Note: the PDK is modified. The flow below ran on ASAP7 with modified .lib files, in which the cells' delays, pin capacitances and power were randomly rescaled. The results are therefore not those of the original ASAP7. The other PDK files (.lef, .gds, wire RC) are unchanged.

**config.mk**
```make
export PLATFORM = asap7
export DESIGN_NAME = bg_screen_fetch_sched
export DESIGN_NICKNAME = d
export VERILOG_FILES = /design/src/rtl/bg_pkg.sv /design/src/rtl/bg_rr_arbiter.sv /design/src/rtl/bg_screen_fetch_sched.sv
export SDC_FILE = /design/constraint.sdc
export NUM_CORES = 1
export LEC_CHECK = 0
export BC_NLDM_LIB_FILES = /design/modified/asap7sc7p5t_AO_RVT_FF_nldm_211120.lib /design/modified/asap7sc7p5t_INVBUF_RVT_FF_nldm_220122.lib /design/modified/asap7sc7p5t_OA_RVT_FF_nldm_211120.lib /design/modified/asap7sc7p5t_SIMPLE_RVT_FF_nldm_211120.lib /design/modified/asap7sc7p5t_SEQ_RVT_FF_nldm_220123.lib
export BUFFER_PORTS_ARGS = -buffer_cell BUFx2_ASAP7_75t_R
export CORE_MARGIN = 0.75
export CORE_UTILIZATION = 60
export CORNER = BC
export CTS_BUF_LIST = BUFx4_ASAP7_75t_R BUFx8_ASAP7_75t_R BUFx16f_ASAP7_75t_R
export DETAILED_ROUTE_END_ITERATION = 8
export GPL_ROUTABILITY_DRIVEN = 0
export GPL_TIMING_DRIVEN = 0
export PLACE_DENSITY = 0.86
export SYNTH_ARGS = -nofsm -noshare
export SYNTH_HDL_FRONTEND = slang
export SYNTH_SLANG_ARGS = --single-unit
```
**constraint.sdc**
```tcl
# times in ps, capacitances in fF
create_clock -name clock -period 620 [get_ports clock]
set_clock_uncertainty 20 [all_clocks]
set_input_delay 31 -clock clock [delete_from_list [all_inputs] [get_ports clock]]
set_output_delay 31 -clock clock [all_outputs]
set_load 10 [all_outputs]
```
**src/rtl/bg_pkg.sv**
```systemverilog
// Shared definitions for the background screen-entry fetch scheduler:
// BG count, default fetches per line and the scheduler state encoding.
package bg_pkg;

    localparam int NUM_BG                 = 4;
    localparam int BG_IDX_W               = 2;
    localparam int TILES_PER_LINE_DEFAULT = 31;

    typedef enum logic [2:0] {
        ST_IDLE,
        ST_ARB,
        ST_REQ,
        ST_WAIT,
        ST_DRAIN
    } fetch_state_t;

endpackage

```
**src/rtl/bg_rr_arbiter.sv**
```systemverilog
// Round-robin pick among the four BG request lines; the search begins at the
// BG after the last one granted and wraps modulo four.
module bg_rr_arbiter
    import bg_pkg::*;
(
    input  logic [NUM_BG-1:0]   req,
    input  logic [BG_IDX_W-1:0] last_grant,
    output logic [NUM_BG-1:0]   gnt_onehot,
    output logic [BG_IDX_W-1:0] gnt_idx,
    output logic                gnt_valid
);

    logic [BG_IDX_W-1:0] cand [NUM_BG];

    // cand[0] is the highest-priority candidate, cand[NUM_BG-1] wraps to last_grant
    for (genvar gi = 0; gi < NUM_BG; gi++) begin : g_cand
        assign cand[gi] = last_grant + BG_IDX_W'(gi + 1);
    end

    always_comb begin
        gnt_valid = 1'b0;
        gnt_idx   = '0;
        for (int k = NUM_BG - 1; k >= 0; k--) begin
            if (req[cand[k]]) begin
                gnt_valid = 1'b1;
                gnt_idx   = cand[k];
            end
        end
        gnt_onehot = gnt_valid ? (NUM_BG'(1) << gnt_idx) : '0;
    end

endmodule

```
**src/rtl/bg_screen_fetch_sched.sv**
```systemverilog
// Per-scanline screen-entry fetch scheduler for four backgrounds sharing one
// lookup unit and one VRAM read port. Define BG_ROTATE_EN to forward rotation mode.
module bg_screen_fetch_sched
    import bg_pkg::*;
#(
    parameter int TILES_PER_LINE = TILES_PER_LINE_DEFAULT
) (
    input  logic                   clock,
    input  logic                   rst_b,
    input  logic                   line_start,
    input  logic [NUM_BG-1:0]      bg_en,
    input  logic [NUM_BG-1:0][9:0] bg_x,
    input  logic [NUM_BG-1:0][9:0] bg_y,
    input  logic [NUM_BG-1:0][9:0] bg_hmax,
    input  logic [NUM_BG-1:0][9:0] bg_vmax,
    input  logic [NUM_BG-1:0][1:0] bg_sbb,
    input  logic [NUM_BG-1:0]      bg_rotate,
    output logic [9:0]             lu_x,
    output logic [9:0]             lu_y,
    output logic [9:0]             lu_hmax,
    output logic [9:0]             lu_vmax,
    output logic [1:0]             lu_sbb,
    output logic                   lu_rotate,
    input  logic [15:0]            lu_addr,
    output logic                   vram_req,
    output logic [15:0]            vram_addr,
    input  logic                   vram_gnt,
    input  logic                   vram_rvalid,
    input  logic [15:0]            vram_rdata,
    output logic                   entry_valid,
    output logic [1:0]             entry_bg,
    output logic [5:0]             entry_idx,
    output logic [15:0]            entry_data,
    output logic                   busy,
    output logic                   line_done
);

    localparam logic [5:0] TILES_LIM = 6'(TILES_PER_LINE);

    fetch_state_t        state_reg;
    logic [BG_IDX_W-1:0] last_reg;
    logic [BG_IDX_W-1:0] sel_reg;
    logic [NUM_BG-1:0]   sel_oh_reg;

    logic                en_reg   [NUM_BG];
    logic [9:0]          x_reg    [NUM_BG];
    logic [9:0]          y_reg    [NUM_BG];
    logic [9:0]          hmax_reg [NUM_BG];
    logic [9:0]          vmax_reg [NUM_BG];
    logic [1:0]          sbb_reg  [NUM_BG];
    logic [5:0]          cnt_reg  [NUM_BG];

    logic [NUM_BG-1:0]   elig;
    logic [NUM_BG-1:0]   gnt_onehot;
    logic [BG_IDX_W-1:0] gnt_idx;
    logic                gnt_valid;
    logic                entry_fire;

    assign entry_fire = (state_reg == ST_WAIT) && vram_rvalid;

    // Config snapshot and fetch count per BG; line_start always wins
    for (genvar gi = 0; gi < NUM_BG; gi++) begin : g_bg
        always_ff @(posedge clock or negedge rst_b) begin
            if (!rst_b) begin
                en_reg[gi]   <= 1'b0;
                x_reg[gi]    <= '0;
                y_reg[gi]    <= '0;
                hmax_reg[gi] <= '0;
                vmax_reg[gi] <= '0;
                sbb_reg[gi]  <= '0;
                cnt_reg[gi]  <= '0;
            end else if (line_start) begin
                en_reg[gi]   <= bg_en[gi];
                x_reg[gi]    <= bg_x[gi];
                y_reg[gi]    <= bg_y[gi];
                hmax_reg[gi] <= bg_hmax[gi];
                vmax_reg[gi] <= bg_vmax[gi];
                sbb_reg[gi]  <= bg_sbb[gi];
                cnt_reg[gi]  <= '0;
            end else if (entry_fire && sel_oh_reg[gi]) begin
                cnt_reg[gi]  <= cnt_reg[gi] + 6'd1;
            end
        end

        assign elig[gi] = en_reg[gi] && (cnt_reg[gi] < TILES_LIM);
    end

`ifdef BG_ROTATE_EN
    logic rot_reg [NUM_BG];

    for (genvar gi = 0; gi < NUM_BG; gi++) begin : g_rot
        always_ff @(posedge clock or negedge rst_b) begin
            if (!rst_b) begin
                rot_reg[gi] <= 1'b0;
            end else if (line_start) begin
                rot_reg[gi] <= bg_rotate[gi];
            end
        end
    end
`else
    logic unused_bg_rotate;
    assign unused_bg_rotate = ^bg_rotate;
    assign lu_rotate        = 1'b0;
`endif

    bg_rr_arbiter u_arb (
        .req        (elig),
        .last_grant (last_reg),
        .gnt_onehot (gnt_onehot),
        .gnt_idx    (gnt_idx),
        .gnt_valid  (gnt_valid)
    );

    // lu_* are held after ARB, so lu_addr and therefore vram_addr stay stable until grant
    assign vram_addr = vram_req ? lu_addr : 16'h0000;
    assign busy      = (state_reg != ST_IDLE);

    always_ff @(posedge clock or negedge rst_b) begin
        if (!rst_b) begin
            state_reg   <= ST_IDLE;
            last_reg    <= 2'd3;
            sel_reg     <= '0;
            sel_oh_reg  <= '0;
            vram_req    <= 1'b0;
            entry_valid <= 1'b0;
            entry_bg    <= '0;
            entry_idx   <= '0;
            entry_data  <= '0;
            line_done   <= 1'b0;
            lu_x        <= '0;
            lu_y        <= '0;
            lu_hmax     <= '0;
            lu_vmax     <= '0;
            lu_sbb      <= '0;
`ifdef BG_ROTATE_EN
            lu_rotate   <= 1'b0;
`endif
        end else begin
            entry_valid <= 1'b0;
            line_done   <= 1'b0;
            if (line_start) begin
                // An in-flight read must still be absorbed before arbitrating again
                last_reg  <= 2'd3;
                vram_req  <= 1'b0;
                state_reg <= ((state_reg == ST_WAIT) || (state_reg == ST_DRAIN)) ? ST_DRAIN : ST_ARB;
            end else begin
                case (state_reg)
                    ST_IDLE: state_reg <= ST_IDLE;
                    ST_ARB: begin
                        if (gnt_valid) begin
                            sel_reg    <= gnt_idx;
                            sel_oh_reg <= gnt_onehot;
                            last_reg   <= gnt_idx;
                            lu_x       <= x_reg[gnt_idx] + 10'({cnt_reg[gnt_idx], 3'b000});
                            lu_y       <= y_reg[gnt_idx];
                            lu_hmax    <= hmax_reg[gnt_idx];
                            lu_vmax    <= vmax_reg[gnt_idx];
                            lu_sbb     <= sbb_reg[gnt_idx];
`ifdef BG_ROTATE_EN
                            lu_rotate  <= rot_reg[gnt_idx];
`endif
                            vram_req   <= 1'b1;
                            state_reg  <= ST_REQ;
                        end else begin
                            line_done  <= 1'b1;
                            state_reg  <= ST_IDLE;
                        end
                    end
                    ST_REQ: begin
                        if (vram_gnt) begin
                            vram_req  <= 1'b0;
                            state_reg <= ST_WAIT;
                        end
                    end
                    ST_WAIT: begin
                        if (vram_rvalid) begin
                            entry_valid <= 1'b1;
                            entry_bg    <= sel_reg;
                            entry_idx   <= cnt_reg[sel_reg];
                            entry_data  <= vram_rdata;
                            state_reg   <= ST_ARB;
                        end
                    end
                    ST_DRAIN: begin
                        if (vram_rvalid) begin
                            state_reg <= ST_ARB;
                        end
                    end
                    default: state_reg <= ST_IDLE;
                endcase
            end
        end
    end

endmodule
```
**asap7_excerpts/config.mk**
```make
# Excerpt of asap7/config.mk
# The design's config.mk overrides what is set with ?=.
export DONT_USE_CELLS          = *x1p*_ASAP7* *xp*_ASAP7*
export DONT_USE_CELLS          += SDF* ICG*
export PLACE_DENSITY ?= 0.60
export MIN_ROUTING_LAYER       ?= M2
export MIN_CLK_ROUTING_LAYER   ?= M4
export MAX_ROUTING_LAYER       ?= M7
```
**asap7_excerpts/tech.lef**
```lef
# Excerpt of asap7/lef/asap7_tech_1x_201209.lef
LAYER M2
  TYPE ROUTING ;
  DIRECTION HORIZONTAL ;
  WIDTH 0.018 ;
  PITCH 0.045 0.036 ;
END M2
LAYER M3
  TYPE ROUTING ;
  DIRECTION VERTICAL ;
  PITCH 0.036 ;
  WIDTH 0.018 ;
END M3
LAYER M4
  TYPE ROUTING ;
  DIRECTION HORIZONTAL ;
  PITCH 0.048 ;
  WIDTH 0.024 ;
END M4
LAYER M5
  TYPE ROUTING ;
  DIRECTION VERTICAL ;
  PITCH 0.048 ;
  WIDTH 0.024 ;
END M5
LAYER M6
  TYPE ROUTING ;
  DIRECTION HORIZONTAL ;
  PITCH 0.064 ;
  WIDTH 0.032 ;
END M6
LAYER M7
  TYPE ROUTING ;
  DIRECTION VERTICAL ;
  PITCH 0.064 ;
  WIDTH 0.032 ;
  TYPE ROUTING ;
  DIRECTION VERTICAL ;
END M7
# Excerpt of asap7/lef/asap7sc7p5t_28_R_1x_220121a.lef
SITE asap7sc7p5t
  CLASS CORE ;
  SIZE 0.054 BY 0.270 ;
END asap7sc7p5t
```
**asap7_excerpts/setRC.tcl**
```tcl
# Excerpt of asap7/setRC.tcl
# kohm/um and fF/um, for estimates until the routed wires are extracted.
set_layer_rc -layer M2 -resistance 4.62311E-02 -capacitance 1.84542E-01
set_layer_rc -layer M3 -resistance 3.63251E-02 -capacitance 1.53955E-01
set_layer_rc -layer M4 -resistance 2.03083E-02 -capacitance 1.89434E-01
set_layer_rc -layer M5 -resistance 1.93005E-02 -capacitance 1.71593E-01
set_layer_rc -layer M6 -resistance 1.18619E-02 -capacitance 1.76146E-01
set_layer_rc -layer M7 -resistance 1.25311E-02 -capacitance 1.47030E-01
set_wire_rc -signal -resistance 3.23151E-02 -capacitance 1.73323E-01
set_wire_rc -clock -resistance 5.13971E-02 -capacitance 1.44549E-01
```
**asap7_excerpts/modified/cells.lib**
```liberty
/* modified .lib: these are not the original PDK's values */
/* Excerpt of the modified library that the flow read. Cells: for some kinds of gate, the type with
   the most total area after synthesis of the first run. It also covers part of the worst setup path
   after layout of the first run. Some of that path's arcs have their delay table, with only the
   index points near the path's slews and loads. Of an arc's conditions, only those that set its
   delay on the path are kept. The other tables are samples, cut to their first index points. Units
   and nominal conditions, the same in each file, are given once. Other cells, attributes and tables
   are omitted. */
/* /design/modified/asap7sc7p5t_AO_RVT_FF_nldm_211120.lib (modified) */
library (asap7sc7p5t_AO_RVT_FF_nldm_211120) {
  delay_model : table_lookup;
  capacitive_load_unit (1,ff);
  leakage_power_unit : "1pW";
  time_unit : "1ps";
  voltage_unit : "1V";
  nom_voltage : 0.77;
  lu_table_template (delay_template_7x7_x1) {
    variable_1 : input_net_transition;
    variable_2 : total_output_net_capacitance;
  }
  power_lut_template (power_template_7x7_x1) {
    variable_1 : input_transition_time;
    variable_2 : total_output_net_capacitance;
  }
  cell (AO21x1_ASAP7_75t_R) {
    area : 0.08748;
    leakage_power () {
      value : 31.9859;
    }
    pin (Y) {
      direction : output;
      function : "(A1 * A2) + (B)";
      internal_power () {
        related_pin : "B";
        when : "(!A1 * !A2)";
        rise_power (power_template_7x7_x1) {
          index_1 ("5, 10");
          index_2 ("0.72, 1.44, 2.88");
          values ( \
            "0.133282, 0.139553, 0.14499", \
            "0.126883, 0.132042, 0.13767" \
          );
        }
      }
    }
    pin (A1) {
      direction : input;
      capacitance : 0.520807;
    }
    pin (A2) {
      direction : input;
      capacitance : 0.532705;
    }
    pin (B) {
      direction : input;
      capacitance : 0.532949;
    }
  }
  cell (AOI211x1_ASAP7_75t_R) {
    area : 0.17496;
    pin (Y) {
      direction : output;
      function : "(!A1 * !B * !C) + (!A2 * !B * !C)";
      timing () {
        related_pin : "B";
        timing_sense : negative_unate;
        timing_type : combinational;
        when : "(!A1 * A2 * !C)";
        cell_rise (delay_template_7x7_x1) {
          index_1 ("10, 20, 40");
          index_2 ("1.44, 2.88, 5.76");
          values ( \
            "12.3664, 17.5033, 27.6522", \
            "14.4324, 19.6815, 29.8703", \
            "17.4736, 23.6051, 34.3479" \
          );
        }
      }
    }
    pin (A1) {
      direction : input;
      capacitance : 0.769247;
    }
    pin (A2) {
      direction : input;
      capacitance : 0.83748;
    }
    pin (B) {
      direction : input;
      capacitance : 0.819061;
    }
    pin (C) {
      direction : input;
      capacitance : 0.890131;
    }
  }
}
/* /design/modified/asap7sc7p5t_INVBUF_RVT_FF_nldm_220122.lib (modified) */
library (asap7sc7p5t_INVBUF_RVT_FF_nldm_211120) {
  lu_table_template (delay_template_7x7_x1) {
    variable_1 : input_net_transition;
    variable_2 : total_output_net_capacitance;
  }
  cell (BUFx2_ASAP7_75t_R) {
    area : 0.0729;
    leakage_power () {
      value : 34.7914;
    }
    pin (Y) {
      direction : output;
      function : "A";
    }
    pin (A) {
      direction : input;
      capacitance : 0.623205;
    }
  }
  cell (BUFx3_ASAP7_75t_R) {
    area : 0.08748;
    pin (Y) {
      direction : output;
      function : "A";
      timing () {
        related_pin : "A";
        timing_sense : positive_unate;
        timing_type : combinational;
        cell_rise (delay_template_7x7_x1) {
          index_1 ("40, 80");
          index_2 ("5.76, 11.52");
          values ( \
            "29.835, 36.477", \
            "35.7974, 42.4647" \
          );
        }
      }
    }
    pin (A) {
      direction : input;
      capacitance : 0.748994;
    }
  }
  cell (INVx1_ASAP7_75t_R) {
    area : 0.04374;
    leakage_power () {
      value : 17.6127;
    }
    pin (Y) {
      direction : output;
      function : "!A";
      timing () {
        related_pin : "A";
        timing_sense : negative_unate;
        timing_type : combinational;
        cell_rise (delay_template_7x7_x1) {
          index_1 ("5, 10");
          index_2 ("0.72, 1.44");
          values ( \
            "5.25102, 7.24765", \
            "6.74533, 8.94786" \
          );
        }
      }
    }
    pin (A) {
      direction : input;
      capacitance : 0.731576;
    }
  }
}
/* /design/modified/asap7sc7p5t_OA_RVT_FF_nldm_211120.lib (modified) */
library (asap7sc7p5t_OA_RVT_FF_nldm_211120) {
  lu_table_template (delay_template_7x7_x1) {
    variable_1 : input_net_transition;
    variable_2 : total_output_net_capacitance;
  }
  cell (OA21x2_ASAP7_75t_R) {
    area : 0.10206;
    pin (Y) {
      direction : output;
      function : "(A1 * B) + (A2 * B)";
      timing () {
        related_pin : "A2";
        timing_sense : positive_unate;
        timing_type : combinational;
        cell_rise (delay_template_7x7_x1) {
          index_1 ("20, 40");
          index_2 ("5.76, 11.52");
          values ( \
            "23.073, 30.0654", \
            "26.4736, 33.5804" \
          );
        }
      }
    }
    pin (A1) {
      direction : input;
      capacitance : 0.531787;
    }
    pin (A2) {
      direction : input;
      capacitance : 0.557701;
    }
    pin (B) {
      direction : input;
      capacitance : 0.547236;
    }
  }
  cell (OA222x2_ASAP7_75t_R) {
    area : 0.17496;
    leakage_power () {
      value : 83.0301;
    }
    pin (Y) {
      direction : output;
      function : "(A1 * B1 * C1) + (A1 * B1 * C2) + (A1 * B2 * C1) + (A1 * B2 * C2) + (A2 * B1 * C1) + (A2 * B1 * C2) + (A2 * B2 * C1) + (A2 * B2 * C2)";
    }
    pin (A1) {
      direction : input;
      capacitance : 0.561449;
    }
    pin (A2) {
      direction : input;
      capacitance : 0.52405;
    }
    pin (B1) {
      direction : input;
      capacitance : 0.52299;
    }
    pin (B2) {
      direction : input;
      capacitance : 0.483819;
    }
    pin (C1) {
      direction : input;
      capacitance : 0.526009;
    }
    pin (C2) {
      direction : input;
      capacitance : 0.497294;
    }
  }
}
/* /design/modified/asap7sc7p5t_SIMPLE_RVT_FF_nldm_211120.lib (modified) */
library (asap7sc7p5t_SIMPLE_RVT_FF_nldm_250407) {
  lu_table_template (delay_template_7x7) {
    variable_1 : input_net_transition;
    variable_2 : total_output_net_capacitance;
  }
  power_lut_template (power_template_7x7) {
    variable_1 : input_transition_time;
    variable_2 : total_output_net_capacitance;
  }
  cell (AND2x2_ASAP7_75t_R) {
    area : 0.08748;
    cell_leakage_power : 70.3699;
    leakage_power () {
      value : 70.3699;
    }
    pin (Y) {
      direction : output;
      function : "(A * B)";
    }
    pin (A) {
      direction : input;
      capacitance : 0.486353;
    }
    pin (B) {
      direction : input;
      capacitance : 0.496229;
    }
  }
  cell (AND4x1_ASAP7_75t_R) {
    area : 0.10206;
    pin (Y) {
      direction : output;
      function : "(A * B * C * D)";
      timing () {
        related_pin : "D";
        timing_sense : positive_unate;
        timing_type : combinational;
        cell_fall (delay_template_7x7) {
          index_1 ("10, 20, 40");
          index_2 ("2.88, 5.76, 11.52");
          values ( \
            "17.1183, 23.1763, 35.0891", \
            "19.8432, 25.9191, 37.8439", \
            "23.837, 29.9329, 41.8596" \
          );
        }
      }
    }
    pin (A) {
      direction : input;
      capacitance : 0.565527;
    }
    pin (B) {
      direction : input;
      capacitance : 0.527919;
    }
    pin (C) {
      direction : input;
      capacitance : 0.526415;
    }
    pin (D) {
      direction : input;
      capacitance : 0.541848;
    }
  }
  cell (MAJx2_ASAP7_75t_R) {
    area : 0.13122;
    cell_leakage_power : 50.3055;
    leakage_power () {
      value : 50.3055;
    }
    pin (Y) {
      direction : output;
      function : "(A * B) + (A * C) + (B * C)";
      timing () {
        related_pin : "A";
        timing_sense : positive_unate;
        timing_type : combinational;
        cell_rise (delay_template_7x7) {
          index_1 ("5, 10, 20");
          index_2 ("1.44, 2.88");
          values ( \
            "11.3871, 13.1489", \
            "12.3768, 14.1358", \
            "14.3345, 16.0883" \
          );
        }
      }
    }
    pin (A) {
      direction : input;
      capacitance : 0.712896;
    }
    pin (B) {
      direction : input;
      capacitance : 1.35076;
    }
    pin (C) {
      direction : input;
      capacitance : 1.16322;
    }
  }
  cell (NAND2x1_ASAP7_75t_R) {
    area : 0.08748;
    cell_leakage_power : 53.3066;
    leakage_power () {
      value : 53.3066;
    }
    pin (Y) {
      direction : output;
      function : "(!A) + (!B)";
      timing () {
        related_pin : "B";
        timing_sense : negative_unate;
        timing_type : combinational;
        cell_rise (delay_template_7x7) {
          index_1 ("5, 10");
          index_2 ("0.72, 1.44");
          values ( \
            "5.29517, 7.06528", \
            "6.63329, 8.42893" \
          );
        }
      }
    }
    pin (A) {
      direction : input;
      capacitance : 0.906343;
    }
    pin (B) {
      direction : input;
      capacitance : 0.907662;
    }
  }
  cell (NOR2x1_ASAP7_75t_R) {
    area : 0.08748;
    cell_leakage_power : 27.065;
    leakage_power () {
      value : 27.065;
    }
    pin (Y) {
      direction : output;
      function : "(!A * !B)";
      timing () {
        related_pin : "A";
        timing_sense : negative_unate;
        timing_type : combinational;
        cell_rise (delay_template_7x7) {
          index_1 ("5, 10");
          index_2 ("0.72, 1.44");
          values ( \
            "5.56019, 7.10824", \
            "6.55892, 8.15638" \
          );
        }
      }
      internal_power () {
        related_pin : "B";
        rise_power (power_template_7x7) {
          index_1 ("5, 10, 20");
          index_2 ("0.72, 1.44");
          values ( \
            "0.442911, 0.453146", \
            "0.43153, 0.440019", \
            "0.429519, 0.433826" \
          );
        }
      }
    }
    pin (A) {
      direction : input;
      capacitance : 1.10033;
    }
    pin (B) {
      direction : input;
      capacitance : 1.11523;
    }
  }
  cell (OR2x2_ASAP7_75t_R) {
    area : 0.08748;
    cell_leakage_power : 64.0794;
    leakage_power () {
      value : 64.0794;
    }
    pin (Y) {
      direction : output;
      function : "(A) + (B)";
    }
    pin (A) {
      direction : input;
      capacitance : 0.551154;
    }
    pin (B) {
      direction : input;
      capacitance : 0.54916;
    }
  }
  cell (OR5x1_ASAP7_75t_R) {
    area : 0.11664;
    pin (Y) {
      direction : output;
      function : "(A) + (B) + (C) + (D) + (E)";
      timing () {
        related_pin : "B";
        timing_sense : positive_unate;
        timing_type : combinational;
        cell_fall (delay_template_7x7) {
          index_1 ("20, 40, 80");
          index_2 ("2.88, 5.76");
          values ( \
            "47.5292, 57.9122", \
            "52.578, 62.9919", \
            "60.4384, 71.0757" \
          );
        }
      }
    }
    pin (A) {
      direction : input;
      capacitance : 0.544646;
    }
    pin (B) {
      direction : input;
      capacitance : 0.501579;
    }
    pin (C) {
      direction : input;
      capacitance : 0.499655;
    }
    pin (D) {
      direction : input;
      capacitance : 0.500045;
    }
    pin (E) {
      direction : input;
      capacitance : 0.539183;
    }
  }
  cell (TIEHIx1_ASAP7_75t_R) {
    area : 0.04374;
    cell_leakage_power : 0.389181;
    leakage_power () {
      value : 0.389181;
    }
    pin (H) {
      direction : output;
      function : "1";
    }
  }
  cell (XNOR2x2_ASAP7_75t_R) {
    area : 0.16038;
    cell_leakage_power : 66.377;
    leakage_power () {
      value : 66.377;
    }
    pin (Y) {
      direction : output;
      function : "(A * B) + (!A * !B)";
      timing () {
        related_pin : "A";
        timing_sense : non_unate;
        timing_type : combinational;
        cell_rise (delay_template_7x7) {
          index_1 ("5, 10, 20");
          index_2 ("1.44, 2.88, 5.76");
          values ( \
            "17.0029, 18.8622, 22.2003", \
            "17.9504, 19.8141, 23.1488", \
            "19.6086, 21.4699, 24.8132" \
          );
        }
      }
    }
    pin (A) {
      direction : input;
      capacitance : 0.919904;
    }
    pin (B) {
      direction : input;
      capacitance : 0.862189;
    }
  }
}
/* /design/modified/asap7sc7p5t_SEQ_RVT_FF_nldm_220123.lib (modified) */
library (asap7sc7p5t_SEQ_RVT_FF_nldm_220123) {
  lu_table_template (delay_template_7x7) {
    variable_1 : input_net_transition;
    variable_2 : total_output_net_capacitance;
  }
  power_lut_template (passive_power_template_7x1) {
    variable_1 : input_transition_time;
  }
  cell (DFFASRHQNx1_ASAP7_75t_R) {
    area : 0.37908;
    leakage_power () {
      value : 87.7087;
    }
    pin (QN) {
      direction : output;
      function : "IQN";
      timing () {
        related_pin : "CLK";
        timing_sense : non_unate;
        timing_type : rising_edge;
        cell_fall (delay_template_7x7) {
          index_1 ("10, 20, 40");
          index_2 ("5.76, 11.52, 23.04");
          values ( \
            "63.1381, 80.0715, 110.274", \
            "66.1957, 83.1261, 113.323", \
            "70.7142, 87.655, 117.889" \
          );
        }
      }
    }
    pin (CLK) {
      direction : input;
      capacitance : 0.457868;
      internal_power () {
        when : "(!D * !RESETN * !SETN * !QN)";
        rise_power (passive_power_template_7x1) {
          index_1 ("5, 10");
          values ( \
            "0.2676, 0.263728" \
          );
        }
      }
    }
    pin (D) {
      direction : input;
      capacitance : 0.56732;
    }
    pin (RESETN) {
      direction : input;
      capacitance : 0.730647;
    }
    pin (SETN) {
      direction : input;
      capacitance : 1.05966;
    }
    ff (IQN,IQNN) {
      clear : "!SETN";
      clocked_on : "CLK";
      next_state : "!D";
      preset : "!RESETN";
    }
  }
}
```
The following results are with the modified .lib, not the original.
### Word level (Yosys, flattened, before mapping)

Index checks and enable logic that the tools add are counted.

* flip-flop bits (word level): 276
* input bits: 213
* word-level logic and storage cells: 161

* add/sub/neg operators: 8
* shift operators: 1
* reduce and logical (&&, ||, !) cells: 24
* mux-type cells: 65
* eq/ne operators: 7
* order comparisons: 10
* bitwise logic cells: 3

Operators with widths (count)
* 10-bit binary-select mux with 2-bit select: 4
* 10-bit two-way mux: 8
* 6-bit two-way mux: 12
* 6-bit by 1-bit adder with 6-bit output, second input constant: 4
* 6-bit binary-select mux with 2-bit select: 2
* 6-bit by 5-bit less-than comparator with 1-bit output, second input constant: 4
* 2-bit two-way mux: 10
* 1-bit two-way mux: 17
* 16-bit two-way mux: 1
* 2-bit by 3-bit less-than comparator with 1-bit output, second input constant: 4
* 3-bit two-way mux: 4
* 2-bit nonzero test: 6
* 10-bit by 9-bit adder with 10-bit output: 1
* 1-bit logical AND: 9
* 3-bit one-hot mux with 3 select lines: 1
* 3-bit AND reduction: 3
* 1-bit binary-select mux with 2-bit select: 4
* 3-bit by 2-bit equality test with 1-bit output, second input constant: 2
* 3-bit >= comparator, second input constant: 2
* 3-bit != test, second input constant: 2
* 2-bit inverter with 3-bit output: 2
* 3-bit nonzero test: 2
* 2-bit adder, second input constant: 2
* 2-bit binary-select mux with 2-bit select: 1
* other kinds (10): 11

### Longest topological paths before layout

Gate-level depths: netlist of the first run.

* word-level depth: 13
* depth in mapped cells: 13
* gate-level depth less buffers: 11

### Cells and area by module

Synthesis of the first run repeated with hierarchy kept, for this count alone.

* cell total of the unflattened synthesis: 1472
* area, all modules: 207.678 µm²

By module, submodules not included
* bg_screen_fetch_sched: cells an instance 1438, instances 1, area each 204.441 µm²
* bg_rr_arbiter: cells an instance 34, instances 1, area each 3.237 µm²

### Least setup slack after synthesis of the first run

No wires, ideal clock.

* kind: register -> register
* start point: register cnt_reg[15] in the netlist's numbering
* end point: register lu_x[9]
* stages on the path, launching flop included: 13
* clock period less this slack: 353.7 ps
* slack: 266.3 ps
* path buffers: 1
* data arrival time: 317.8 ps
* cells stage by stage: DFFASRHQNx1 > OR5x1 > AND3x1 > OA21x2 > AOI221x1 > BUFx2 > AO211x2 > AOI22x1 > FAx1 > OA211x2 > OA31x2 > XOR2x1 > OA21x2

* cells in the longest elaborated chain, start to end: 13
* elaborated cells on any way between the ends: 27

Ends and longest elaborated chain
* from (decl): RTL line bg_screen_fetch_sched.sv:51 `logic [5:0] cnt_reg [NUM_BG];`
* from (signal, indexed assignment): RTL line bg_screen_fetch_sched.sv:81 `cnt_reg[gi] <= cnt_reg[gi] + 6'd1;`
* 6-bit by 5-bit less-than comparator with 1-bit output: RTL line bg_screen_fetch_sched.sv:85 `assign elig[gi] = en_reg[gi] && (cnt_reg[gi] < TILES_LIM);`
* 1-bit logical AND: RTL line bg_screen_fetch_sched.sv:85
* 1-bit binary-select mux with 2-bit select: RTL line bg_rr_arbiter.sv:24 `if (req[cand[k]]) begin`
* 1-bit two-way mux (not written as such): RTL line bg_rr_arbiter.sv:24
* 2-bit two-way mux (4 in a row): RTL line bg_rr_arbiter.sv:24
* 2-bit inverter with 3-bit output (not written as such): RTL line bg_screen_fetch_sched.sv:154 `lu_x <= x_reg[gnt_idx] + 10'({cnt_reg[gnt_idx], 3'b000});`
* 10-bit binary-select mux with 2-bit select or 6-bit binary-select mux with 2-bit select (tied branches): RTL line bg_screen_fetch_sched.sv:154
* 10-bit two-way mux (not written as such) or 6-bit two-way mux (tied branches) (2 in a row): RTL line bg_screen_fetch_sched.sv:154
* 10-bit by 9-bit adder with 10-bit output: RTL line bg_screen_fetch_sched.sv:154
* to (signal assigned): RTL line bg_screen_fetch_sched.sv:154
* to (decl): RTL line bg_screen_fetch_sched.sv:18 `output logic [9:0] lu_x,`

Several ways; a longest one is shown, not always the timed one. The select of a mux whose other input is x is not followed.
A chain may end at the register's enable or synchronous reset.

### Final worst setup path of the first run

* start point: register cnt_reg[13] in the netlist's numbering
* end point: register lu_y[8]

* cells in the longest elaborated chain, start to end: 12
* elaborated cells on any way between the ends: 23

Ends and longest elaborated chain
* 6-bit by 5-bit less-than comparator with 1-bit output (*): RTL line bg_screen_fetch_sched.sv:85
* 1-bit logical AND (*): RTL line bg_screen_fetch_sched.sv:85
* 1-bit binary-select mux with 2-bit select: RTL line bg_rr_arbiter.sv:24
* 1-bit two-way mux (not written as such): RTL line bg_rr_arbiter.sv:24
* 2-bit two-way mux (4 in a row): RTL line bg_rr_arbiter.sv:24
* 2-bit inverter with 3-bit output (not written as such): RTL line bg_screen_fetch_sched.sv:155 `lu_y <= y_reg[gnt_idx];`
* 10-bit binary-select mux with 2-bit select: RTL line bg_screen_fetch_sched.sv:155
* 10-bit two-way mux (not written as such) (2 in a row): RTL line bg_screen_fetch_sched.sv:155
* to (signal assigned): RTL line bg_screen_fetch_sched.sv:155
* to (decl): RTL line bg_screen_fetch_sched.sv:19 `output logic [9:0] lu_y,`

Every way passes the cells marked *; elsewhere a longest branch is shown, timed or not. The select of a mux whose other input is x is not followed.

### Use of the excerpt's cells after synthesis of the first run

Instances and area
* DFFASRHQNx1: count 276, area 104.626 µm²
* AO21x1: count 234, area 20.470 µm²
* NOR2x1: count 175, area 15.309 µm²
* AND2x2: count 94, area 8.223 µm²
* BUFx2: count 84, area 6.124 µm²
* OA222x2: count 35, area 6.124 µm²
* NAND2x1: count 67, area 5.861 µm²
* OA21x2: count 52, area 5.307 µm²
* INVx1: count 96, area 4.199 µm²
* AOI211x1: count 13, area 2.274 µm²
* OR2x2: count 16, area 1.400 µm²
* BUFx3: count 10, area 0.875 µm²
* AND4x1: count 8, area 0.816 µm²
* XNOR2x2: count 5, area 0.802 µm²
* OR5x1: count 5, area 0.583 µm²
* MAJx2: count 2, area 0.262 µm²
* TIEHIx1: count 1, area 0.044 µm²
* other types (23): count 154, area 20.908 µm²
* all cells: count 1327, area 204.207 µm²

### Worst setup path after layout of the first run, arc by arc

Loads are pin plus wire capacitance. Wire resistance can move a delay away from a plain table lookup.

* kind: register -> register
* launch clock arrival: 107.6 ps

Arc by arc
* DFFASRHQNx1: arc CLK to QN, transitions rise to fall, wire delay to the input 0.0 ps, input slew 22.4 ps, load capacitance 6.19 fF, arc delay 67.7 ps
* OR5x1: arc B to Y, transitions fall to fall, wire delay to the input 0.5 ps, input slew 47.9 ps, load capacitance 4.52 fF, arc delay 59.9 ps
* AND4x1: arc D to Y, transitions fall to fall, wire delay to the input 0.5 ps, input slew 39.9 ps, load capacitance 3.86 fF, arc delay 25.6 ps
* AOI211x1: arc B to Y, transitions fall to rise, wire delay to the input 0.7 ps, input slew 20.5 ps, load capacitance 5.09 fF, arc delay 27.2 ps
* BUFx3: arc A to Y, transitions rise to rise, wire delay to the input 0.7 ps, input slew 49.4 ps, load capacitance 7.79 fF, arc delay 33.3 ps
* OA21x2: arc A2 to Y, transitions rise to rise, wire delay to the input 0.5 ps, input slew 24.8 ps, load capacitance 9.16 fF, arc delay 26.7 ps
* NAND2x1: arc A to Y, transitions rise to fall, wire delay to the input 2.9 ps, input slew 31.0 ps, load capacitance 2.09 fF, arc delay 10.3 ps
* BUFx2: arc A to Y, transitions fall to fall, wire delay to the input 0.3 ps, input slew 18.3 ps, load capacitance 10.24 fF, arc delay 35.1 ps
* BUFx2: arc A to Y, transitions fall to fall, wire delay to the input 0.7 ps, input slew 37.8 ps, load capacitance 10.28 fF, arc delay 40.9 ps
* OA222x2: arc A2 to Y, transitions fall to fall, wire delay to the input 2.6 ps, input slew 39.7 ps, load capacitance 1.79 fF, arc delay 24.6 ps
* NAND2x1: arc B to Y, transitions fall to rise, wire delay to the input 0.3 ps, input slew 9.8 ps, load capacitance 0.98 fF, arc delay 7.2 ps
* OA21x2: arc B to Y, transitions rise to rise, wire delay to the input 0.1 ps, input slew 16.7 ps, load capacitance 0.89 fF, arc delay 15.3 ps

* data arrival time: 491.2 ps
* data required time: 686.5 ps
* slack: 195.3 ps

The following results are with the modified .lib, not the original.
==> impl_metrics.env, run 1 <==
export IMPL_cts_resized=0
export IMPL_drive_gt1_frac=0.5709
export IMPL_final_max_slew_violation_count=0
export IMPL_first_pass_iters=8
export IMPL_grt_use_total=0.1993
export IMPL_cts_sinks=276
export IMPL_worstPathRequired_ps=687
export IMPL_avgRoutedWirePerCell_um=3.132
export IMPL_worstPathArrival_ps=491
export IMPL_htreeDepth=1
export IMPL_ys_seq_area_frac=0.5124
export IMPL_wl_um=9411
export IMPL_drtIter0Drc=932
export IMPL_dieArea_um2=397.9
export IMPL_status="finished, violations left"
export IMPL_tns_ps=0
export IMPL_floorplan_die_width_um=19.95
export IMPL_ir_drop_mv=2.945
export IMPL_antenna_left=0
export IMPL_hpwl_um=3746
export IMPL_viasPerCell=8.074
export IMPL_synth_common_cells="276 x DFFASRHQNx1, 234 x AO21x1, 175 x NOR2x1, 96 x INVx1, 94 x AND2x2"
export IMPL_grt_setup_unrepaired="false"
export IMPL_synth_area_leaders="DFFASRHQNx1 51%, AO21x1 10%, NOR2x1 7.5%"
export IMPL_dpl_instance_area_um2=242.6
export IMPL_max_freq_mhz=2355
export IMPL_yosysMostFrequentCell="DFFASRHQNx1"
export IMPL_port_buffers=293
export IMPL_syn_to_final_growth_pct=55.46
export IMPL_grt_overflow_total=0
export IMPL_clk_pin_slew_ps=22
export IMPL_boundaryPins=300
export IMPL_ys_ff_latch=276
export IMPL_highest_layer="M7"
export IMPL_yosysTopAreaCellShare=0.5124
export IMPL_criticalPathCategory="reg -> reg"
export IMPL_syn_inst=1327
export IMPL_die_h_um=19.95
export IMPL_initial_core_util=0.6040
export IMPL_setup_slack_ps=195.3
export IMPL_slew_headroom=0.2394
export IMPL_setup_viol=0
export IMPL_violations="hold timing"
export IMPL_syn_area_um2=204.2
export IMPL_hold_violations=84
export IMPL_fin_nets=3064
export IMPL_leakage_nw=72.87
export IMPL_cts_tree="done"
export IMPL_synth_largest_area_cell="DFFASRHQNx1"
export IMPL_worstSetupEndpointType="register"
export IMPL_worst_pin_slew_ps=243.4
export IMPL_grt_pass1_vias=17720
export IMPL_dp_worst_setup_slack_ps=236.0
export IMPL_cts_setup_buffers=0
export IMPL_clk_path_buf_depth=3
export IMPL_crit_fanout=10
export IMPL_ys_flop_type="DFFASRHQNx1"
export IMPL_drc=0
export IMPL_place_inst=2034
export IMPL_m2_length_um=1949
export IMPL_dr_wl_m4_um=2121
export IMPL_yosys_warnings=1
export IMPL_worstHoldPathType="in -> reg"
export IMPL_syn_avg_cell_area_um2=0.1539
export IMPL_grt_max_degree=89
export IMPL_final_area_um2=317.5
export IMPL_coreArea_um2=338.1
export IMPL_grt_pass1_wl_um=9760
export IMPL_clk_latency_ps=108
export IMPL_maxCapViolCount=0
export IMPL_final_min_clock_period_ps=424.7
export IMPL_placementRows=68
export IMPL_power_density_nw_per_um2=9809
export IMPL_fin_cells=3005
export IMPL_critPathLaunchType="register"
export IMPL_r2r_slack_ps=195
export IMPL_cts_buffers=28
export IMPL_layout_worst_path_cycle_share=0.6850
export IMPL_fin_hold_ws_ps=-36.96
export IMPL_ys_types=40
export IMPL_synthArstFlopShare=1.000
export IMPL_vias=24260
export IMPL_cts_root_buf="BUFx4"
export IMPL_dr_wl_m3_um=4451
export IMPL_diodes=0
-- stage by stage --
step,util,power [W]
final,0.9390,0.003114
after floorplan,-,0.001870
after detailed placement,0.7176,0.002160
after CTS,0.8305,0.002822
after global placement,0.7145,0.002149
after global routing,0.9390,0.003126
-- repair_timing --
| item | in CTS | in global routing |
|---|---|---|
| endpoints found under the setup margin | 0 | 0 |
| hold buffers | 419 | 503 |
| hold endpoints to repair | 420 | 230 |
-- cells in the final DEF, fill, tap and decap left out, types with 9 or more instances in the layout --
cell type       n
NOR2x1        175
OA211x2        36
BUFx2        1298
DFFASRHQNx1   276
OAI21x1        12
OA21x2         52
AO21x1        234
OR3x1          15
OA222x2        35
TIEHIx1       276
OR2x2          16
BUFx3          10
AOI211x1       13
INVx1          96
NAND2x1        67
BUFx4           9
AO211x2        26
BUFx8          35
AND2x2         94
AND3x1         26
-- power by group --
| part | total (W) | switching, W | internal (W) |
|---|---|---|---|
| combinational | 0.00181 | 0.000984 | 0.000821 |
| sequential | 0.000688 | 0.0000980 | 0.000590 |
| clock | 0.000621 | 0.000260 | 0.000361 |
-- routing by layer --
layer | vias to the layer above | GRT usage
M6 | 6 | 0
M5 | 44 | 0.07965
M3 | 4392 | 0.4421
M2 | 11590 | 0.3963
M4 | 947 | 0.05779
M1 | 7282 | -
M7 | - | 0
-- cell type report --
type	count	area, um2
clock inverters	5	0.5978
well taps	136	3.966
fillers	580	20.63
repair buffers	1218	89.61
multi-input cells	857	88.03
flip-flops and latches	276	104.6
tie cells	277	12.12
plain buffers	96	7.261
inverters	96	4.199
clock buffers	44	7.042
-- path summary, 6_finish.rpt --
check                              from           end  cells past startpoint
min in group asynchronous         rst_b       lu_x[5]                      6
max reg2reg                 cnt_reg[13]       lu_y[8]                     11
max in group asynchronous         rst_b     y_reg[10]                      8
max                         cnt_reg[13]       lu_y[8]                     11
min reg2reg                entry_idx[3]  entry_idx[3]                      1
min                             bg_x[1]     x_reg[31]                      5
-- critical path, stage by stage (launching register included) --
cell         delay [ps]
DFFASRHQNx1          68
OR5x1                60
AND4x1               26
AOI211x1             27
BUFx3                33
OA21x2               27
NAND2x1              10
BUFx2                35
BUFx2                41
OA222x2              25
NAND2x1               7
OA21x2               15
-- cell families (layout without fill, tap and decap cells) --
family,Yosys count,in the layout,synth area share
AOI/OAI and AO/OA,431,431,0.2410
other,2,277,0.0004284
xor gates and xnor gates,11,11,0.008782
buffers and inverters,192,1459,0.05612
adders and majority gates,3,3,0.002285
DFF,276,276,0.5124
and+or+nand+nor,412,412,0.1791
No activity file was read; power rests on OpenSTA's default activity.
==> run 2, diff against run 1 <==
--- a/config.mk
+++ b/config.mk
@@ -8,13 +8,13 @@
 export BC_NLDM_LIB_FILES = /design/modified/asap7sc7p5t_AO_RVT_FF_nldm_211120.lib /design/modified/asap7sc7p5t_INVBUF_RVT_FF_nldm_220122.lib /design/modified/asap7sc7p5t_OA_RVT_FF_nldm_211120.lib /design/modified/asap7sc7p5t_SIMPLE_RVT_FF_nldm_211120.lib /design/modified/asap7sc7p5t_SEQ_RVT_FF_nldm_220123.lib
 export BUFFER_PORTS_ARGS = -buffer_cell BUFx2_ASAP7_75t_R
 export CORE_MARGIN = 0.75
-export CORE_UTILIZATION = 60
+export CORE_UTILIZATION = 51
 export CORNER = BC
 export CTS_BUF_LIST = BUFx4_ASAP7_75t_R BUFx8_ASAP7_75t_R BUFx16f_ASAP7_75t_R
 export DETAILED_ROUTE_END_ITERATION = 8
 export GPL_ROUTABILITY_DRIVEN = 0
 export GPL_TIMING_DRIVEN = 0
-export PLACE_DENSITY = 0.86
+export PLACE_DENSITY = 0.78
 export SYNTH_ARGS = -nofsm -noshare
 export SYNTH_HDL_FRONTEND = slang
 export SYNTH_SLANG_ARGS = --single-unit
==> constraint.sdc (replaced) <==
# times in ps, capacitances in fF
create_clock -name clock -period 360 [get_ports clock]
set_clock_uncertainty 20 [all_clocks]
set_input_delay 18 -clock clock [delete_from_list [all_inputs] [get_ports clock]]
set_output_delay 18 -clock clock [all_outputs]
set_load 10 [all_outputs]
The following results are with the modified .lib, not the original.
==> impl_metrics.env, run 2 (same netlist as run 1, synthesis figures left out) <==
export IMPL_die_h_um=21.51
export IMPL_setup_slack_ps=-5.927
export IMPL_clk_latency_ps=106
export IMPL_hp_start="vram_rdata[12]"
export IMPL_cts_buffers=28
export IMPL_drc=0
export IMPL_place_inst=2043
export IMPL_final_area_um2=322.2
export IMPL_htreeDepth=1
export IMPL_fin_nets=3110
export IMPL_min_to="entry_data[12]"
export IMPL_leakage_nw=75.07
export IMPL_max_freq_mhz=2733
export IMPL_worstHoldPathType="in -> reg"
export IMPL_hold_violations=105
export IMPL_antenna_left=0
export IMPL_violations="hold timing, setup timing"
export IMPL_layout_worst_path_cycle_share=1.016
export IMPL_avgRoutedWirePerCell_um=2.706
export IMPL_floorplan_die_width_um=21.51
export IMPL_coreArea_um2=393.8
export IMPL_diodes=0
export IMPL_grt_setup_unrepaired="true"
export IMPL_layout_common_cells="1304 x BUFx2, 276 x DFFASRHQNx1, 276 x TIEHIx1, 234 x AO21x1, 175 x NOR2x1"
export IMPL_clk_path_buf_depth=3
export IMPL_setup_viol=12
export IMPL_finalPower_w=0.005261
export IMPL_dieArea_um2=462.7
export IMPL_dpl_instance_area_um2=242.6
export IMPL_hold_depth=5
export IMPL_hpwl_um=3838
export IMPL_final_min_clock_period_ps=365.9
export IMPL_slew_headroom=0.2612
export IMPL_grt_use_total=0.1496
export IMPL_dp_worst_setup_slack_ps=-24.80
export IMPL_r2r_cells=11
export IMPL_r2r_slack_ps=-6
export IMPL_status="finished, violations left"
export IMPL_cts_sinks=276
export IMPL_port_buffers=293
export IMPL_cts_root_buf="BUFx4"
export IMPL_criticalPathCategory="reg -> reg"
export IMPL_fin_hold_ws_ps=-49.92
export IMPL_worst_pin_slew_ps=236.4
export IMPL_clk_pin_slew_ps=17
export IMPL_power_density_nw_per_um2=16330
export IMPL_grt_pass1_wl_um=8767
export IMPL_cts_tree="done"
export IMPL_vias=22740
export IMPL_crit_fanout=10
export IMPL_initial_core_util=0.5185
export IMPL_final_max_slew_violation_count=0
export IMPL_grt_overflow_total=0
export IMPL_cp_slowest_cell="OR5x1"
export IMPL_syn_to_final_growth_pct=57.78
export IMPL_grt_pass1_vias=16920
export IMPL_rr_startpoint="cnt_reg[13]"
export IMPL_slowest_delay_ps=54
export IMPL_critPathLaunchType="register"
export IMPL_worstPathArrival_ps=434
export IMPL_drtIter0Drc=779
export IMPL_worstSetupEndpointType="register"
export IMPL_r2r_end="lu_x[9]"
export IMPL_boundaryPins=300
export IMPL_first_pass_iters=6
export IMPL_worstPathRequired_ps=428
export IMPL_grt_max_degree=113
export IMPL_ir_drop_mv=6.327
export IMPL_wl_um=8290
export IMPL_drive_gt1_frac=0.5792
export IMPL_worstPathCellList="OR5x1 -> AND4x1 -> AOI211x1 -> BUFx3 -> OA21x2 -> BUFx4f -> AND4x1 -> AO211x2 -> OA31x2 -> XOR2x1 -> OA21x2"
export IMPL_maxCapViolCount=0
export IMPL_viasPerCell=7.421
export IMPL_placementRows=73
export IMPL_fin_cells=3064
export IMPL_layout_commonest_cell="BUFx2"
run 2: cell types whose count changed in the layout (fill, tap and decap cells not counted), moves of 2 or more:
| cell | delta |
|---|---|
| BUFx2 | +6 |
| INVx2 | +2 |
| BUFx6f | +9 |
| BUFx4 | +2 |
| BUFx3 | +29 |
| INVx3 | +2 |
run 2: routing by layer:
layer / wire (um) / track usage / up-vias
M7: 0 / 0 / -
M6: 7 / 0 / 0
M5: 597 / 0.03326 / 12
M4: 1595 / 0.04074 / 645
M3: 4114 / 0.3343 / 3483
M2: 1975 / 0.3204 / 11220
M1: - / - / 7374
run 2: final cells by class:
cell class,count,area [um2]
timing repair buffer,1266,93.53
fill,1100,71.60
buffer,94,7.771
clock inverter,9,0.8602
multi-input combinational,857,88.12
sequential,276,104.6
tie,277,12.12
inverter,96,4.199
clock buffer,43,6.721
tap,146,4.257
run 2: timing repair:
item	in CTS	in global routing
pin swaps	4	6
endpoints found under the hold margin	511	395
cloned	0	2
gates resized for setup	10	23
hold buffers	426	511
setup endpoints to repair	35	33
setup buffers	24	8
run 2: worst max-delay path, delay by kind of cell, from the launching register on:
| family | cells | cell delay, ps |
|---|---|---|
| flops | 1 | 49 |
| compound gates | 5 | 102 |
| simple gates | 3 | 103 |
| buf+inv | 2 | 59 |
| xor+xnor | 1 | 12 |
run 2: report_power, final:
| group | switching, W | internal (W) | total [W] |
|---|---|---|---|
| clock | 0.000429 | 0.000596 | 0.00103 |
| combinational | 0.00163 | 0.00144 | 0.00307 |
| sequential | 0.000146 | 0.00102 | 0.00116 |
| total | 0.00221 | 0.00305 | 0.00526 |
run 2: stage by stage:
| step | hold WS (ps) | setup TNS (ps) | utilization |
|---|---|---|---|
| after floorplan | -30.11 | 0 | - |
| after global placement | 12.42 | -19568 | 0.6141 |
| after detailed placement | 12.47 | -634.4 | 0.6160 |
| after CTS | -93.91 | -1.489 | 0.7198 |
| after global routing | -52.59 | -114.1 | 0.8182 |
| final | -49.92 | -18.03 | 0.8182 |
run 2: how the worst max path moves through the flow:
| stage | from | to | slack, ps | depth (start not counted) |
|---|---|---|---|---|
| after floorplan | cnt_reg[15] | lu_x[9] | 6 | 12 |
| after global placement | rst_b | last_reg[1] | -229 | 1 |
| after detailed placement | cnt_reg[8] | lu_x[9] | -25 | 12 |
| after CTS | cnt_reg[6] | lu_x[9] | -1 | 12 |
| after global routing | cnt_reg[15] | lu_x[9] | -11 | 12 |
| final | cnt_reg[13] | lu_x[9] | -6 | 11 |
==> run 3, diff against run 2 <==
--- a/config.mk
+++ b/config.mk
@@ -6,15 +6,14 @@
 export NUM_CORES = 1
 export LEC_CHECK = 0
 export BC_NLDM_LIB_FILES = /design/modified/asap7sc7p5t_AO_RVT_FF_nldm_211120.lib /design/modified/asap7sc7p5t_INVBUF_RVT_FF_nldm_220122.lib /design/modified/asap7sc7p5t_OA_RVT_FF_nldm_211120.lib /design/modified/asap7sc7p5t_SIMPLE_RVT_FF_nldm_211120.lib /design/modified/asap7sc7p5t_SEQ_RVT_FF_nldm_220123.lib
-export BUFFER_PORTS_ARGS = -buffer_cell BUFx2_ASAP7_75t_R
 export CORE_MARGIN = 0.75
-export CORE_UTILIZATION = 51
+export CORE_UTILIZATION = 40
 export CORNER = BC
 export CTS_BUF_LIST = BUFx4_ASAP7_75t_R BUFx8_ASAP7_75t_R BUFx16f_ASAP7_75t_R
 export DETAILED_ROUTE_END_ITERATION = 8
+export DONT_BUFFER_PORTS = 1
 export GPL_ROUTABILITY_DRIVEN = 0
 export GPL_TIMING_DRIVEN = 0
-export PLACE_DENSITY = 0.78
 export SYNTH_ARGS = -nofsm -noshare
 export SYNTH_HDL_FRONTEND = slang
 export SYNTH_SLANG_ARGS = --single-unit
The following results are with the modified .lib, not the original.
==> impl_metrics.env, run 3 (same netlist as run 1, synthesis figures left out) <==
export IMPL_status="finished, violations left"
export IMPL_violations="hold timing, setup timing"
export IMPL_diodes=0
export IMPL_cts_buffers=16
export IMPL_r2r_end="lu_x[9]"
export IMPL_dieArea_um2=580.5
export IMPL_worstSetupEndpointType="register"
export IMPL_viasPerCell=6.859
export IMPL_layout_commonest_cell="BUFx2"
export IMPL_dr_wl_m4_um=730
export IMPL_dr_wl_m3_um=3238
export IMPL_leakage_nw=67.87
export IMPL_fin_hold_ws_ps=-65.42
export IMPL_worstPathRequired_ps=410
export IMPL_cp_slowest_cell="DFFASRHQNx1"
export IMPL_maxCapViolCount=0
export IMPL_vias=18180
export IMPL_htreeDepth=1
export IMPL_drive_gt1_frac=0.5054
export IMPL_avgRoutedWirePerCell_um=2.396
export IMPL_hold_violations=208
export IMPL_boundaryPins=300
export IMPL_grt_max_degree=206
export IMPL_criticalPathCategory="reg -> reg"
export IMPL_syn_to_final_growth_pct=43.00
export IMPL_grt_overflow_total=0
export IMPL_drc=0
export IMPL_first_pass_iters=4
export IMPL_initial_core_util=0.4037
export IMPL_hpwl_um=3984
export IMPL_layout_common_cells="885 x BUFx2, 276 x DFFASRHQNx1, 276 x TIEHIx1, 234 x AO21x1, 175 x NOR2x1"
export IMPL_r2r_slack_ps=-5
export IMPL_path_buf_inv=2
export IMPL_critPathLaunch="cnt_reg[9]"
export IMPL_wl_um=6352
export IMPL_grt_pass1_vias=14780
export IMPL_power_density_nw_per_um2=16680
export IMPL_post_route_util=0.5773
export IMPL_worstPathCellList="OR5x1 -> NAND3x1 -> AOI211x1 -> OAI21x1 -> BUFx3 -> BUFx6f -> AO211x2 -> AND4x1 -> OA211x2 -> OA31x2 -> XOR2x1 -> OA21x2"
export IMPL_m2_length_um=2155
export IMPL_ir_drop_mv=6.387
export IMPL_cts_tree="done"
export IMPL_final_max_slew_violation_count=0
export IMPL_clk_latency_ps=89
export IMPL_layout_worst_path_cycle_share=1.014
export IMPL_clk_path_buf_depth=3
export IMPL_placementRows=83
export IMPL_grt_use_total=0.1159
export IMPL_r2r_cells=12
export IMPL_worstHoldPathType="in -> reg"
export IMPL_coreArea_um2=505.8
export IMPL_antenna_left=0
export IMPL_final_min_clock_period_ps=365.0
export IMPL_floorplan_die_width_um=24.09
export IMPL_grt_pass1_wl_um=8451
export IMPL_worstPathArrival_ps=415
export IMPL_clk_pin_slew_ps=17
export IMPL_worst_pin_slew_ps=162.5
export IMPL_cpLargestDelayFamily="compound AO/OA/AOI/OAI gates"
export IMPL_drtIter0Drc=398
export IMPL_rr_startpoint="cnt_reg[9]"
export IMPL_critPathLaunchType="register"
export IMPL_cp_depth=12
export IMPL_crit_fanout=5
export IMPL_slew_headroom=0.4922
export IMPL_fin_nets=2689
export IMPL_setup_viol=2
export IMPL_slowest_delay_ps=48
export IMPL_dp_worst_setup_slack_ps=-35.15
export IMPL_cts_sinks=276
export IMPL_fillers=2345
export IMPL_port_buffers=0
export IMPL_setup_slack_ps=-5.005
export IMPL_die_h_um=24.09
export IMPL_cts_root_buf="BUFx8"
export IMPL_endpoint="lu_x[9]"
export IMPL_max_freq_mhz=2740
export IMPL_grt_setup_unrepaired="true"
run 3: how the worst min path moves through the flow:
stage / slack [ps] / depth (start not counted) / startpoint / to
after floorplan: -30 / 0 / rst_b / last_reg[0]
after global placement: -13 / 0 / rst_b / entry_data[0]
after detailed placement: -12 / 0 / rst_b / entry_data[1]
after CTS: -83 / 2 / vram_rdata[12] / entry_data[12]
after global routing: -69 / 3 / vram_rdata[11] / entry_data[11]
final: -65 / 3 / vram_rdata[11] / entry_data[11]
run 3: through the flow:
step | instance area (um2) | power [W] | cells | setup TNS (ps) | hold slack, ps
after global placement | 221.1 | 0.003457 | 1768 | -961.7 | -12.88
after detailed placement | 221.1 | 0.003467 | 1768 | -996.4 | -12.33
after floorplan | 216.2 | 0.003220 | 1602 | 0 | -30.11
final | 292.0 | 0.004869 | 2651 | -8.636 | -65.42
after global routing | 292.0 | 0.005002 | 2651 | -36.92 | -69.11
after CTS | 257.8 | 0.004624 | 2200 | -1.813 | -82.96
run 3: area by class of cell:
type	count	area (um2)	share of cell area
multi-input combinational	857	88.34	0.3025
clock buffer	19	5.074	0.01738
tie	277	12.12	0.04149
buffer	96	8.019	0.02746
inverter	96	4.199	0.01438
sequential	276	104.6	0.3583
timing repair buffer	855	63.85	0.2186
tap	166	4.841	0.01658
clock inverter	9	0.9477	0.003245
run 3: routing by layer:
| layer | global-route usage | part of all wire |
|---|---|---|
| M7 | 0 | 0 |
| M6 | 0 | 0.00063 |
| M5 | 0.02588 | 0.035 |
| M4 | 0.03839 | 0.11 |
| M3 | 0.2432 | 0.51 |
| M2 | 0.2584 | 0.34 |
run 3: worst reg2reg max path, stage by stage, from the launching register on:
cell         delay [ps]
DFFASRHQNx1          48
OR5x1                48
NAND3x1              16
AOI211x1             28
OAI21x1              28
BUFx3                27
BUFx6f               20
AO211x2              23
AND4x1               22
OA211x2              21
OA31x2               22
XOR2x1               13
OA21x2               14
run 3: timing repair:
| item | 4_1_cts | 5_1_grt |
|---|---|---|
| hold buffers | 368 | 445 |
| endpoints found under the hold margin | 505 | 270 |
| pin swaps | 8 | 3 |
| gates cloned | 3 | 0 |
| setup buffers | 33 | 4 |
| endpoints found under the setup margin | 41 | 36 |
run 3: report_power, final:
part,total (W),internal [W],switching [W]
registers,0.00114,0.00102,0.000127
clock network,0.000919,0.000500,0.000419
logic,0.00281,0.00129,0.00152
total,0.00487,0.00281,0.00206
